===== config.mk =====
export PLATFORM = ihp-sg13g2
export DESIGN_NAME = rr_onehot_arbiter_flat
export DESIGN_NICKNAME = d
export VERILOG_FILES = /design/src/rtl/rr_onehot_arbiter_if.sv /design/src/rtl/rr_onehot_arbiter.sv /design/src/flat_wrapper.sv
export SDC_FILE = /design/constraint.sdc
export NUM_CORES = 1
export LEC_CHECK = 0
export BUFFER_PORTS_ARGS = -buffer_cell sg13g2_buf_2
export CORE_AREA = 20 20 83 86
export DETAILED_ROUTE_END_ITERATION = 8
export DIE_AREA = 0 0 103 106
export SLEW_MARGIN = 30
export SYNTH_ARGS = -nofsm -noshare
export SYNTH_HDL_FRONTEND = slang
export SYNTH_SLANG_ARGS = --single-unit

===== constraint.sdc =====
create_clock -name clk -period 2.13 [get_ports clk]
set_input_delay 0.213 -clock clk [delete_from_list [all_inputs] [get_ports clk]]
set_output_delay 0.213 -clock clk [all_outputs]
set_load 0.01 [all_outputs]

===== src/rtl/rr_onehot_arbiter_if.sv =====
// Request/grant bundle between the requesters (master) and the arbiter (slave).
// grant is one-hot-or-zero and feeds the downstream unique-case enable mux.
interface rr_onehot_arbiter_if #(
  parameter int N = 3
);
  localparam int IDX_W = $clog2(N);

  logic [N-1:0]     req;
  logic             done;
  logic [N-1:0]     grant;
  logic             grant_valid;
  logic [IDX_W-1:0] grant_idx;
  logic             timeout;

  modport master (
    output req, done,
    input  grant, grant_valid, grant_idx, timeout
  );

  modport slave (
    input  req, done,
    output grant, grant_valid, grant_idx, timeout
  );
endinterface


===== src/rtl/rr_onehot_arbiter.sv =====
// Round-robin arbiter with bounded hold and a one-cycle break-before-make gap.
// Handshake: a grant is held while req[grant_idx] stays high and done is low,
// for at most MAX_HOLD cycles; any release is followed by one idle cycle.
module rr_onehot_arbiter #(
  parameter int N        = 3,
  parameter int MAX_HOLD = 8
) (
  input  logic                clk,
  input  logic                rst,
  rr_onehot_arbiter_if.slave  bus,
  output logic                state_dbg
);
  localparam int IDX_W = $clog2(N);
  localparam int HC_W  = $clog2(MAX_HOLD + 1);
  localparam logic [HC_W-1:0]  HOLD_MAX = HC_W'(MAX_HOLD);
  localparam logic [IDX_W-1:0] LAST_IDX = IDX_W'(N - 1);

  typedef enum logic {IDLE = 1'b0, GRANT = 1'b1} state_t;

  state_t           state, state_nxt;
  logic [IDX_W-1:0] ptr, ptr_nxt;
  logic [HC_W-1:0]  hold_cnt, hold_nxt;
  logic [N-1:0]     grant_r, grant_nxt;
  logic [IDX_W-1:0] idx_r, idx_nxt;
  logic             valid_r, valid_nxt;
  logic             timeout_r, timeout_nxt;

  logic             sel_found;
  logic [IDX_W-1:0] sel_idx;
  logic             release_c;
  logic             limit_hit;

  // State register
  always_ff @(posedge clk or posedge rst) begin
    if (rst) begin
      state     <= IDLE;
      ptr       <= '0;
      hold_cnt  <= '0;
      grant_r   <= '0;
      idx_r     <= '0;
      valid_r   <= 1'b0;
      timeout_r <= 1'b0;
    end else begin
      state     <= state_nxt;
      ptr       <= ptr_nxt;
      hold_cnt  <= hold_nxt;
      grant_r   <= grant_nxt;
      idx_r     <= idx_nxt;
      valid_r   <= valid_nxt;
      timeout_r <= timeout_nxt;
    end
  end

  // Rotating priority scan starting at ptr, wrapping past N-1 to 0.
  always_comb begin
    sel_found = 1'b0;
    sel_idx   = '0;
    for (int k = 0; k < N; k++) begin
      if (!sel_found && bus.req[(int'(ptr) + k) % N]) begin
        sel_found = 1'b1;
        sel_idx   = IDX_W'((int'(ptr) + k) % N);
      end
    end
  end

  assign limit_hit = (hold_cnt == HOLD_MAX);
  assign release_c = bus.done || !bus.req[idx_r] || limit_hit;

  // Next-state logic
  always_comb begin
    state_nxt = state;
    case (state)
      IDLE:    if (sel_found) state_nxt = GRANT;
      GRANT:   if (release_c) state_nxt = IDLE;
      default: state_nxt = IDLE;
    endcase
  end

  // Registered output / datapath next values
  always_comb begin
    ptr_nxt     = ptr;
    hold_nxt    = hold_cnt;
    grant_nxt   = grant_r;
    idx_nxt     = idx_r;
    valid_nxt   = valid_r;
    timeout_nxt = 1'b0;
    case (state)
      IDLE: begin
        grant_nxt = '0;
        idx_nxt   = '0;
        valid_nxt = 1'b0;
        hold_nxt  = '0;
        if (sel_found) begin
          grant_nxt[sel_idx] = 1'b1;
          idx_nxt   = sel_idx;
          valid_nxt = 1'b1;
          hold_nxt  = HC_W'(1);
        end
      end
      GRANT: begin
        if (release_c) begin
          grant_nxt   = '0;
          idx_nxt     = '0;
          valid_nxt   = 1'b0;
          hold_nxt    = '0;
          ptr_nxt     = (idx_r == LAST_IDX) ? '0 : idx_r + 1'b1;
          // done takes precedence over the hold limit
          timeout_nxt = limit_hit && !bus.done && bus.req[idx_r];
        end else begin
          hold_nxt = hold_cnt + 1'b1;
        end
      end
      default: begin
        grant_nxt = '0;
        idx_nxt   = '0;
        valid_nxt = 1'b0;
        hold_nxt  = '0;
      end
    endcase
  end

  assign bus.grant       = grant_r;
  assign bus.grant_valid = valid_r;
  assign bus.grant_idx   = idx_r;
  assign bus.timeout     = timeout_r;
  assign state_dbg       = state;
endmodule


===== src/flat_wrapper.sv =====
// flat-port wrapper written by rule: the top's interface ports become plain ports
module rr_onehot_arbiter_flat 
#(
  parameter int N        = 3,
  parameter int MAX_HOLD = 8
)
  (clk, rst, state_dbg, bus_req, bus_done, bus_grant, bus_grant_valid, bus_grant_idx, bus_timeout);
  rr_onehot_arbiter_if #(.N(N)) bus_i ();
  input  logic clk;
  input  logic rst;
  output logic state_dbg;
  input wire logic [$bits(bus_i.req)-1:0] bus_req;
  input wire logic [$bits(bus_i.done)-1:0] bus_done;
  output wire logic [$bits(bus_i.grant)-1:0] bus_grant;
  output wire logic [$bits(bus_i.grant_valid)-1:0] bus_grant_valid;
  output wire logic [$bits(bus_i.grant_idx)-1:0] bus_grant_idx;
  output wire logic [$bits(bus_i.timeout)-1:0] bus_timeout;
  assign bus_i.req = bus_req;
  assign bus_i.done = bus_done;
  assign bus_grant = bus_i.grant;
  assign bus_grant_valid = bus_i.grant_valid;
  assign bus_grant_idx = bus_i.grant_idx;
  assign bus_timeout = bus_i.timeout;
  rr_onehot_arbiter #(.N(N), .MAX_HOLD(MAX_HOLD)) u_core (.clk(clk), .rst(rst), .bus(bus_i), .state_dbg(state_dbg));
endmodule

---- After elaboration in Yosys (flattened, before gate mapping) ----
Cells that the tools add are included.
word-level totals
  logic and storage cells ................. 72
  output and inout port bits .............. 8
  bits in latches ......................... 0
  memories ................................ 0
  bits in registers ....................... 14
  bits in read-only memories .............. 0
  RAM bits ................................ 0
cells by class
  muxes and demuxes ....................... 36
  eq/ne operators ......................... 3
  shift operators ......................... 0
  divide/modulo/power cells ............... 3
  reductions and logical operators ........ 12
  bitwise gates (word level) .............. 1
  multipliers ............................. 0
  add/sub/neg operators ................... 4
  magnitude comparators ................... 6
operators with widths
  kind                                                                                 number
  32-bit by 4-bit less-than comparator with 1-bit output, second input constant        3
  32-bit by 3-bit modulo with 32-bit output, second input constant                     2
  3-bit by 3-bit modulo with 32-bit output, second input constant                      1
  1-bit 2-to-1 mux                                                                     17
  2-bit 2-to-1 mux                                                                     6
  1-bit binary-select mux with 2-bit select                                            4
  4-bit case mux with 2 select lines                                                   1
  2-bit by 3-bit less-than comparator with 1-bit output, second input constant         2
  3-bit 2-to-1 mux                                                                     2
  3-bit case mux with 2 select lines                                                   1
  1-bit logical AND                                                                    5
  4-bit by 1-bit adder with 4-bit output, second input constant                        1
  4-bit == test, second input constant                                                 1
  1-bit zero test                                                                      4
  4-bit 2-to-1 mux                                                                     1
  1-bit case mux with 2 select lines                                                   2
  2-bit case mux with 2 select lines                                                   1
  2-bit by 1-bit adder with 3-bit output, second input constant                        1
  2-bit by 2-bit adder with 3-bit output, second input constant                        1
  2-bit by 1-bit adder with 2-bit output, second input constant                        1
  1-bit demux with 2-bit select                                                        1
  2-bit == test, second input constant                                                 1
  2-bit by 1-bit greater-or-equal comparator with 1-bit output, second input constant  1
  1-bit logical OR                                                                     2
  3 further kinds                                                                      3

---- Depth between registers and ports, before layout ----
Gate-level depths: netlist of run 1.
  depth after elaboration ................. 17
  mapped depth ............................ 4
  depth with buffers taken out ............ 4

---- Worst setup path before layout of run 1 ----
No wires, ideal clock.
  kind .................................... flip-flop to flip-flop
  from .................................... reg u_core.idx_r[0] (netlist: u_core.bus.grant_idx[0])
  to ...................................... reg u_core.grant_r[0] (netlist: u_core.bus.grant[0])
  stages on the path, launching flop included .. 5
  data arrival time ....................... 0.766 ns
  path slack .............................. 1.230 ns
  cells stage by stage .................... dfrbpq_1 mux2_2 mux2_2 nand3_1 o21ai_1
on the way
  cells in the longest elaborated chain, start to end .. 6
ends and longest elaborated chain
  element                                    RTL line                 text
  from (decl)                                rr_onehot_arbiter.sv:24  logic [IDX_W-1:0] idx_r, idx_nxt;
  from (signal assigned)                     rr_onehot_arbiter.sv:48  idx_r <= idx_nxt;
  1-bit binary-select mux with 2-bit select  rr_onehot_arbiter.sv:67  assign release_c = bus.done || !bus.req[idx_r] || limit_hit;
  1-bit 2-to-1 mux (not written as such)     rr_onehot_arbiter.sv:67
  1-bit zero test                            rr_onehot_arbiter.sv:67
  1-bit logical OR (2 in a row)              rr_onehot_arbiter.sv:67
  2-bit inequality test (no source line)     -
  to (signal assigned)                       rr_onehot_arbiter.sv:47  grant_r <= grant_nxt;
  to (decl)                                  rr_onehot_arbiter.sv:23  logic [N-1:0] grant_r, grant_nxt;
No other way between the ends. The select of a mux whose other input is x is not followed.
A chain may end at the register's enable or synchronous reset.

---- Worst setup path in the final report of run 1 ----
  from .................................... reg u_core.idx_r[0] (netlist: u_core.bus.grant_idx[0])
  to ...................................... reg u_core.grant_r[2] (netlist: u_core.bus.grant[2])
Same word-level chain as after synthesis.

==> results of run 1 <==
-- metrics by stage --
stage,setup slack [ps],instances,power [mW],cell area (um^2)
floorplan,1230,71,0.569,1130
global placement,1140,84,0.645,1240
detailed placement,1110,84,0.650,1240
CTS,1110,87,0.719,1270
global route,1020,87,0.756,1270
finish,1120,87,0.709,1270
-- routing by layer --
metal / GRT usage, % / vias to the layer above / wire [um]
Metal1: - / 281 / -
Metal2: 6.57 / 218 / 999
Metal3: 4.41 / 2 / 956
Metal4: 0 / 0 / 14
Metal5: 0 / - / 0
-- power groups by stage --
stage	logic (mW)	clock network [mW]	registers (mW)
after floorplan	0.125	0	0.444
after CTS	0.207	0.0746	0.437
after global placement	0.204	0	0.441
final	0.203	0.0712	0.435
after detailed placement	0.208	0	0.442
after global routing	0.233	0.0808	0.443
-- sequential cells by signal (all words and copies together) (netlist names) --
register and cells:
u_core.bus.grant 2, u_core.bus.grant_valid 1, u_core.state_dbg 1, u_core.hold_cnt 4, u_core.bus.grant_idx 1, u_core.bus.timeout 1
u_core.ptr 2
-- cell families (layout without fill, tap and decap cells) --
group           count (synthesis)  after routing  share of synthesized area, %
xor+xnor                        2              2                          2.58
simple gates                   26             26                          19.6
buf+inv                        11             27                          5.64
compound gates                 18             18                          16.4
flops                          12             12                          52.2
mux                             2              2                          3.54
-- how the worst max path moves through the flow --
stage,start,to,cells after the start
floorplan,u_core.bus.grant_idx[0]$_DFFE_PP0P_,u_core.bus.grant[0]$_DFFE_PP0P_,4
global placement,bus_req[2],u_core.bus.grant_valid$_DFFE_PP0P_,5
detailed placement,bus_req[2],u_core.bus.grant[2]$_DFFE_PP0P_,5
CTS,u_core.bus.grant_idx[0]$_DFFE_PP0P_,u_core.bus.grant[2]$_DFFE_PP0P_,4
global route,u_core.bus.grant_idx[0]$_DFFE_PP0P_,u_core.bus.grant[2]$_DFFE_PP0P_,4
finish,u_core.bus.grant_idx[0]$_DFFE_PP0P_,u_core.bus.grant[2]$_DFFE_PP0P_,4
-- final cells by class --
class | instances | area, um^2
Timing Repair Buffer | 15 | 132
Fill cell | 268 | 2500
Clock buffer | 3 | 27.2
Sequential cell | 12 | 588
Inverter | 9 | 49.0
Multi-Input combinational cell | 48 | 475
-- placed cells by master (no fill, tap or decap), drive strengths merged, types with 2 or more instances in the layout --
cell type	instances
buf	18
dfrbpq	12
nor2	2
a221oi	2
nor3	4
inv	9
a21o	3
nand2	7
or2	2
nor2b	4
mux2	2
a21oi	6
o21ai	7
nand3	4
-- cell usage after synthesis (all sizes together) --
| cell type | n | area share (%) |
|---|---|---|
| dfrbpq | 12 | 52 |
| inv | 9 | 4.3 |
| nand2 | 7 | 4.5 |
| o21ai | 7 | 5.6 |
| a21oi | 6 | 4.8 |
| nand3 | 4 | 3.2 |
| nor2b | 4 | 3.2 |
| nor3 | 4 | 3.2 |
| a21o | 3 | 3.4 |
| a221oi | 2 | 2.6 |
| buf | 2 | 1.3 |
| mux2 | 2 | 3.5 |
| nor2 | 2 | 1.3 |
| or2 | 2 | 1.6 |
| and2 | 1 | 0.81 |
| nand2b | 1 | 0.81 |
| nor4 | 1 | 0.97 |
| xnor2 | 1 | 1.3 |
| xor2 | 1 | 1.3 |
==> impl_metrics.env, run 1 <==
export IMPL_n_tap_cell=0
export IMPL_swShare_pct=27.2
export IMPL_r2r_cells=4
export IMPL_cts_resized=0
export IMPL_detail_route_antenna_nets=0
export IMPL_synthDistinctLibCells=19
export IMPL_fin_setup_tns_ps=0
export IMPL_cp_start_kind="flop"
export IMPL_p_clk_share_pct=10.0
export IMPL_ys_warn_count=1
export IMPL_grt_first_pass_wirelength_um=3060
export IMPL_clk_path_buf_depth=2
export IMPL_drv_slew=0
export IMPL_finClkSkew_ps=3.62
export IMPL_timing_rr_end="u_core.bus.grant[2]$_DFFE_PP0P_"
export IMPL_pwr_share_seq_pct=61.3
export IMPL_h_tree_depth=1
export IMPL_fin_crit_sh_pct=47.5
export IMPL_track_usage_pct=2.67
export IMPL_tightest_slew_ps=216
export IMPL_yosys_register_bits=12
export IMPL_power_density_mw_per_mm2=557
export IMPL_die_h_um=106
export IMPL_nNetsFinal=95
export IMPL_gp_congestion=0.484
export IMPL_row_count=16
export IMPL_timing_slew_headroom_pct=91.4
export IMPL_die_width_um=103
export IMPL_critPathMaxFanout=6
export IMPL_worstHoldStart="bus_done"
export IMPL_hpwl_um=1600
export IMPL_diodes=0
export IMPL_cp_common_cell="mux2_2"
export IMPL_clock_fmax_mhz=989
export IMPL_cap_violations=0
export IMPL_hold_buffers=0
export IMPL_io_pins=14
export IMPL_grt_max_degree=9
export IMPL_core_area_mm2=0.00377
export IMPL_rsz0062_at_grt="no"
export IMPL_whs_ps=203
export IMPL_vias=501
export IMPL_path_buf_inv=0
export IMPL_drv_fanout=0
export IMPL_vias_per_cell=5.76
export IMPL_cpMaxStageDelayCell="dfrbpq_1"
export IMPL_clock_sinks=12
export IMPL_synth_seq_area_share_pct=52.2
export IMPL_antenna_found_initial=0
export IMPL_pwr_share_comb_pct=28.6
export IMPL_crit_family="multiplexers"
export IMPL_numPortBuffers=13
export IMPL_syn_inst=71
export IMPL_outcome="finished, final reports clean"
export IMPL_root_buffer="buf_2"
export IMPL_finalWirelength_um=1970
export IMPL_cts_reportedPaths_clkPinSlew_ps=70
export IMPL_overflow=0
export IMPL_post_route_util_pct=33.7
export IMPL_path_cells="mux2_2, mux2_2, nand3_1, o21ai_1"
export IMPL_ff2ff_setup_slack_ps=1120
export IMPL_end_kind="flop"
export IMPL_drtIter0Drc=48
export IMPL_setup_viol=0
export IMPL_first_global_vias=517
export IMPL_total_leakage_power_nw=158
export IMPL_p_switching_mw=0.193
export IMPL_required_ps=2160
export IMPL_wl_per_cell_um=22.6
export IMPL_drt_drc_violations_left=0
export IMPL_syn_nets=77
export IMPL_hold_viol=0
export IMPL_vdd_drop_max_mv=3.69
export IMPL_numCtsBuffers=3
export IMPL_first_pass_iters=4
export IMPL_synthesis_area_mm2=0.00113
export IMPL_path_class="flop to flop"
export IMPL_rr_startpoint="u_core.bus.grant_idx[0]$_DFFE_PP0P_"
export IMPL_p_int_mw=0.516
export IMPL_syn_mean_instance_area_um2=15.9
export IMPL_cts_tree="built"
export IMPL_clock_latency_ps=170
export IMPL_layout_drive_gt1_share_pct=20.7
export IMPL_whs_path_depth=2
export IMPL_hold_path_class="input port to flop"
export IMPL_fin_crit_ps=1010
export IMPL_max_stage_delay_ps=250
export IMPL_crit_arrival_ps=1040
export IMPL_min_to="u_core.bus.timeout$_DFF_PP0_"
export IMPL_dieArea_mm2=0.0109
export IMPL_start_util_pct=29.9
export IMPL_areaGrowthSynthToFinish_pct=12.9
export IMPL_cts_setup_buffers=0
No activity file was read; power rests on OpenSTA's default activity.
==> inputs of run 2 (changes only) <==
==> constraint.sdc (replaced) <==
create_clock -name clk -period 0.9 [get_ports clk]
set_input_delay 0.09 -clock clk [delete_from_list [all_inputs] [get_ports clk]]
set_output_delay 0.09 -clock clk [all_outputs]
set_load 0.01 [all_outputs]
==> run 2 against run 1 <==
Non-clock buffer count grew 6. Flip-flop and latch count is the same. Via count grew 6.6%. Routed wire length grew 2.9%. First-iteration DRC count shrank 13%. Clock skew grew 1.0 ps.
==> impl_metrics.env, run 2 (same netlist as run 1, synthesis figures left out) <==
export IMPL_final_cell_mix="buf_2 (17), dfrbpq_1 (11), inv_1 (9)"
export IMPL_io_pins=14
export IMPL_drv_slew=0
export IMPL_die_width_um=103
export IMPL_rsz0062_at_grt="yes"
export IMPL_clock_sinks=12
export IMPL_max_stage_delay_ps=210
export IMPL_min_to="u_core.hold_cnt[2]$_DFF_PP0_"
export IMPL_whs_ps=81.9
export IMPL_vdd_drop_max_mv=5.81
export IMPL_numCtsBuffers=3
export IMPL_root_buffer="buf_2"
export IMPL_top_register="u_core.hold_cnt"
export IMPL_wl_per_cell_um=21.6
export IMPL_nNetsFinal=101
export IMPL_cts_reportedPaths_clkPinSlew_ps=70
export IMPL_overflow=0
export IMPL_dieArea_mm2=0.0109
export IMPL_cts_tree="built"
export IMPL_grt_first_pass_wirelength_um=3360
export IMPL_detail_route_antenna_nets=0
export IMPL_clk_path_buf_depth=2
export IMPL_hold_viol=0
export IMPL_cp_start_kind="flop"
export IMPL_setup_slack_ps=11.5
export IMPL_vias_per_cell=5.68
export IMPL_drt_drc_violations_left=0
export IMPL_start_util_pct=29.9
export IMPL_drv_fanout=0
export IMPL_hpwl_um=1630
export IMPL_power_density_mw_per_mm2=1300
export IMPL_end_kind="flop"
export IMPL_post_place_ws_ps=-49.9
export IMPL_hold_buffers=0
export IMPL_timing_slew_headroom_pct=93.4
export IMPL_row_count=16
export IMPL_whs_path_depth=2
export IMPL_r2r_cells=5
export IMPL_clock_latency_ps=170
export IMPL_h_tree_depth=1
export IMPL_layout_drive_gt1_share_pct=24.5
export IMPL_ff2ff_setup_slack_ps=10
export IMPL_largest_reg_flops=4
export IMPL_antenna_found_initial=0
export IMPL_power_mw=1.74
export IMPL_n_tap_cell=0
export IMPL_post_route_util_pct=35.5
export IMPL_fin_crit_sh_pct=98.7
export IMPL_areaGrowthSynthToFinish_pct=19.0
export IMPL_total_leakage_power_nw=156
export IMPL_finClkSkew_ps=4.64
export IMPL_path_cells="mux2_2, mux2_2, nand3_1, buf_4, o21ai_1"
export IMPL_worstHoldStart="bus_done"
export IMPL_placed_area_mm2=0.00128
export IMPL_track_usage_pct=2.84
export IMPL_setup_viol=0
export IMPL_critPathMaxFanout=6
export IMPL_drtIter0Drc=42
export IMPL_fin_crit_ps=888
export IMPL_first_pass_iters=2
export IMPL_cpMaxStageDelayCell="dfrbpq_2"
export IMPL_vias=534
export IMPL_hold_path_class="input port to flop"
export IMPL_cap_violations=0
export IMPL_die_h_um=106
export IMPL_post_route_cell_area_mm2=0.00134
export IMPL_final_common_cell="buf_2"
export IMPL_numPortBuffers=13
export IMPL_cp_common_cell="mux2_2"
export IMPL_fill_cells=258
export IMPL_tightest_slew_ps=165
export IMPL_path_class="flop to flop"
export IMPL_rr_startpoint="u_core.bus.grant_idx[0]$_DFFE_PP0P_"
export IMPL_finalWirelength_um=2030
export IMPL_crit_arrival_ps=920
export IMPL_first_global_vias=555
export IMPL_outcome="finished, final reports clean"
export IMPL_gp_congestion=0.479
export IMPL_timing_rr_end="u_core.bus.grant_idx[0]$_DFFE_PP0P_"
export IMPL_core_area_mm2=0.00377
export IMPL_required_ps=940
export IMPL_clock_fmax_mhz=1130
export IMPL_diodes=0
export IMPL_grt_max_degree=9
==> run 2: power breakdown <==
| group | switching [mW] | total [mW] | internal [mW] |
|---|---|---|---|
| registers | 0.0862 | 1.03 | 0.939 |
| clock network | 0.101 | 0.180 | 0.0789 |
| logic | 0.288 | 0.535 | 0.247 |
==> run 2: final cells by class <==
cell class / count / area [um^2] / area share [%]
Sequential cell: 12 / 590 / 44.0
Multi-Input combinational cell: 48 / 483 / 36.0
Timing Repair Buffer: 21 / 185 / 13.8
Inverter: 9 / 49.0 / 3.65
Clock buffer: 4 / 34.5 / 2.57
==> run 2: timing repair <==
action	in CTS	in global routing
resized for setup	0	2
setup endpoints to repair	5	9
pin swaps	0	2
setup buffers	1	1
==> run 2: worst max path at each step <==
stage | cells past startpoint | start | endpoint | slack, ps
2_1_floorplan | 4 | u_core.bus.grant_idx[0]$_DFFE_PP0P_ | u_core.bus.grant[0]$_DFFE_PP0P_ | 20
3_3_place_gp | 4 | u_core.bus.grant_idx[0]$_DFFE_PP0P_ | u_core.bus.grant_valid$_DFFE_PP0P_ | -20
3_5_place_dp | 4 | u_core.bus.grant_idx[0]$_DFFE_PP0P_ | u_core.bus.grant_idx[0]$_DFFE_PP0P_ | -50
4_1_cts | 4 | u_core.bus.grant_idx[0]$_DFFE_PP0P_ | u_core.hold_cnt[3]$_DFF_PP0_ | 0.8
5_1_grt | 5 | u_core.bus.grant_idx[0]$_DFFE_PP0P_ | u_core.bus.grant[2]$_DFFE_PP0P_ | -40
6_report | 5 | u_core.bus.grant_idx[0]$_DFFE_PP0P_ | u_core.bus.grant_idx[0]$_DFFE_PP0P_ | 10
==> run 2: worst max-delay path: cells and delay by family (launching register included) <==
family	cells	cell delay, ps
compound gates	1	80
buf+inv	1	110
flops	1	210
mux	2	280
simple gates	1	80
==> run 2: metrics by stage <==
step                setup TNS [ps]  instances
finish                           0         94
CTS                              0         93
floorplan                        0         71
global route                  -194         94
global placement             -36.6         88
detailed placement            -201         88
==> run 2: routing by layer <==
layer	global-route usage, %	vias to the layer above	routed length, um
Metal1	-	296	-
Metal2	7.59	232	1090
Metal3	4.28	6	925
Metal4	0	0	14
Metal5	0	-	0
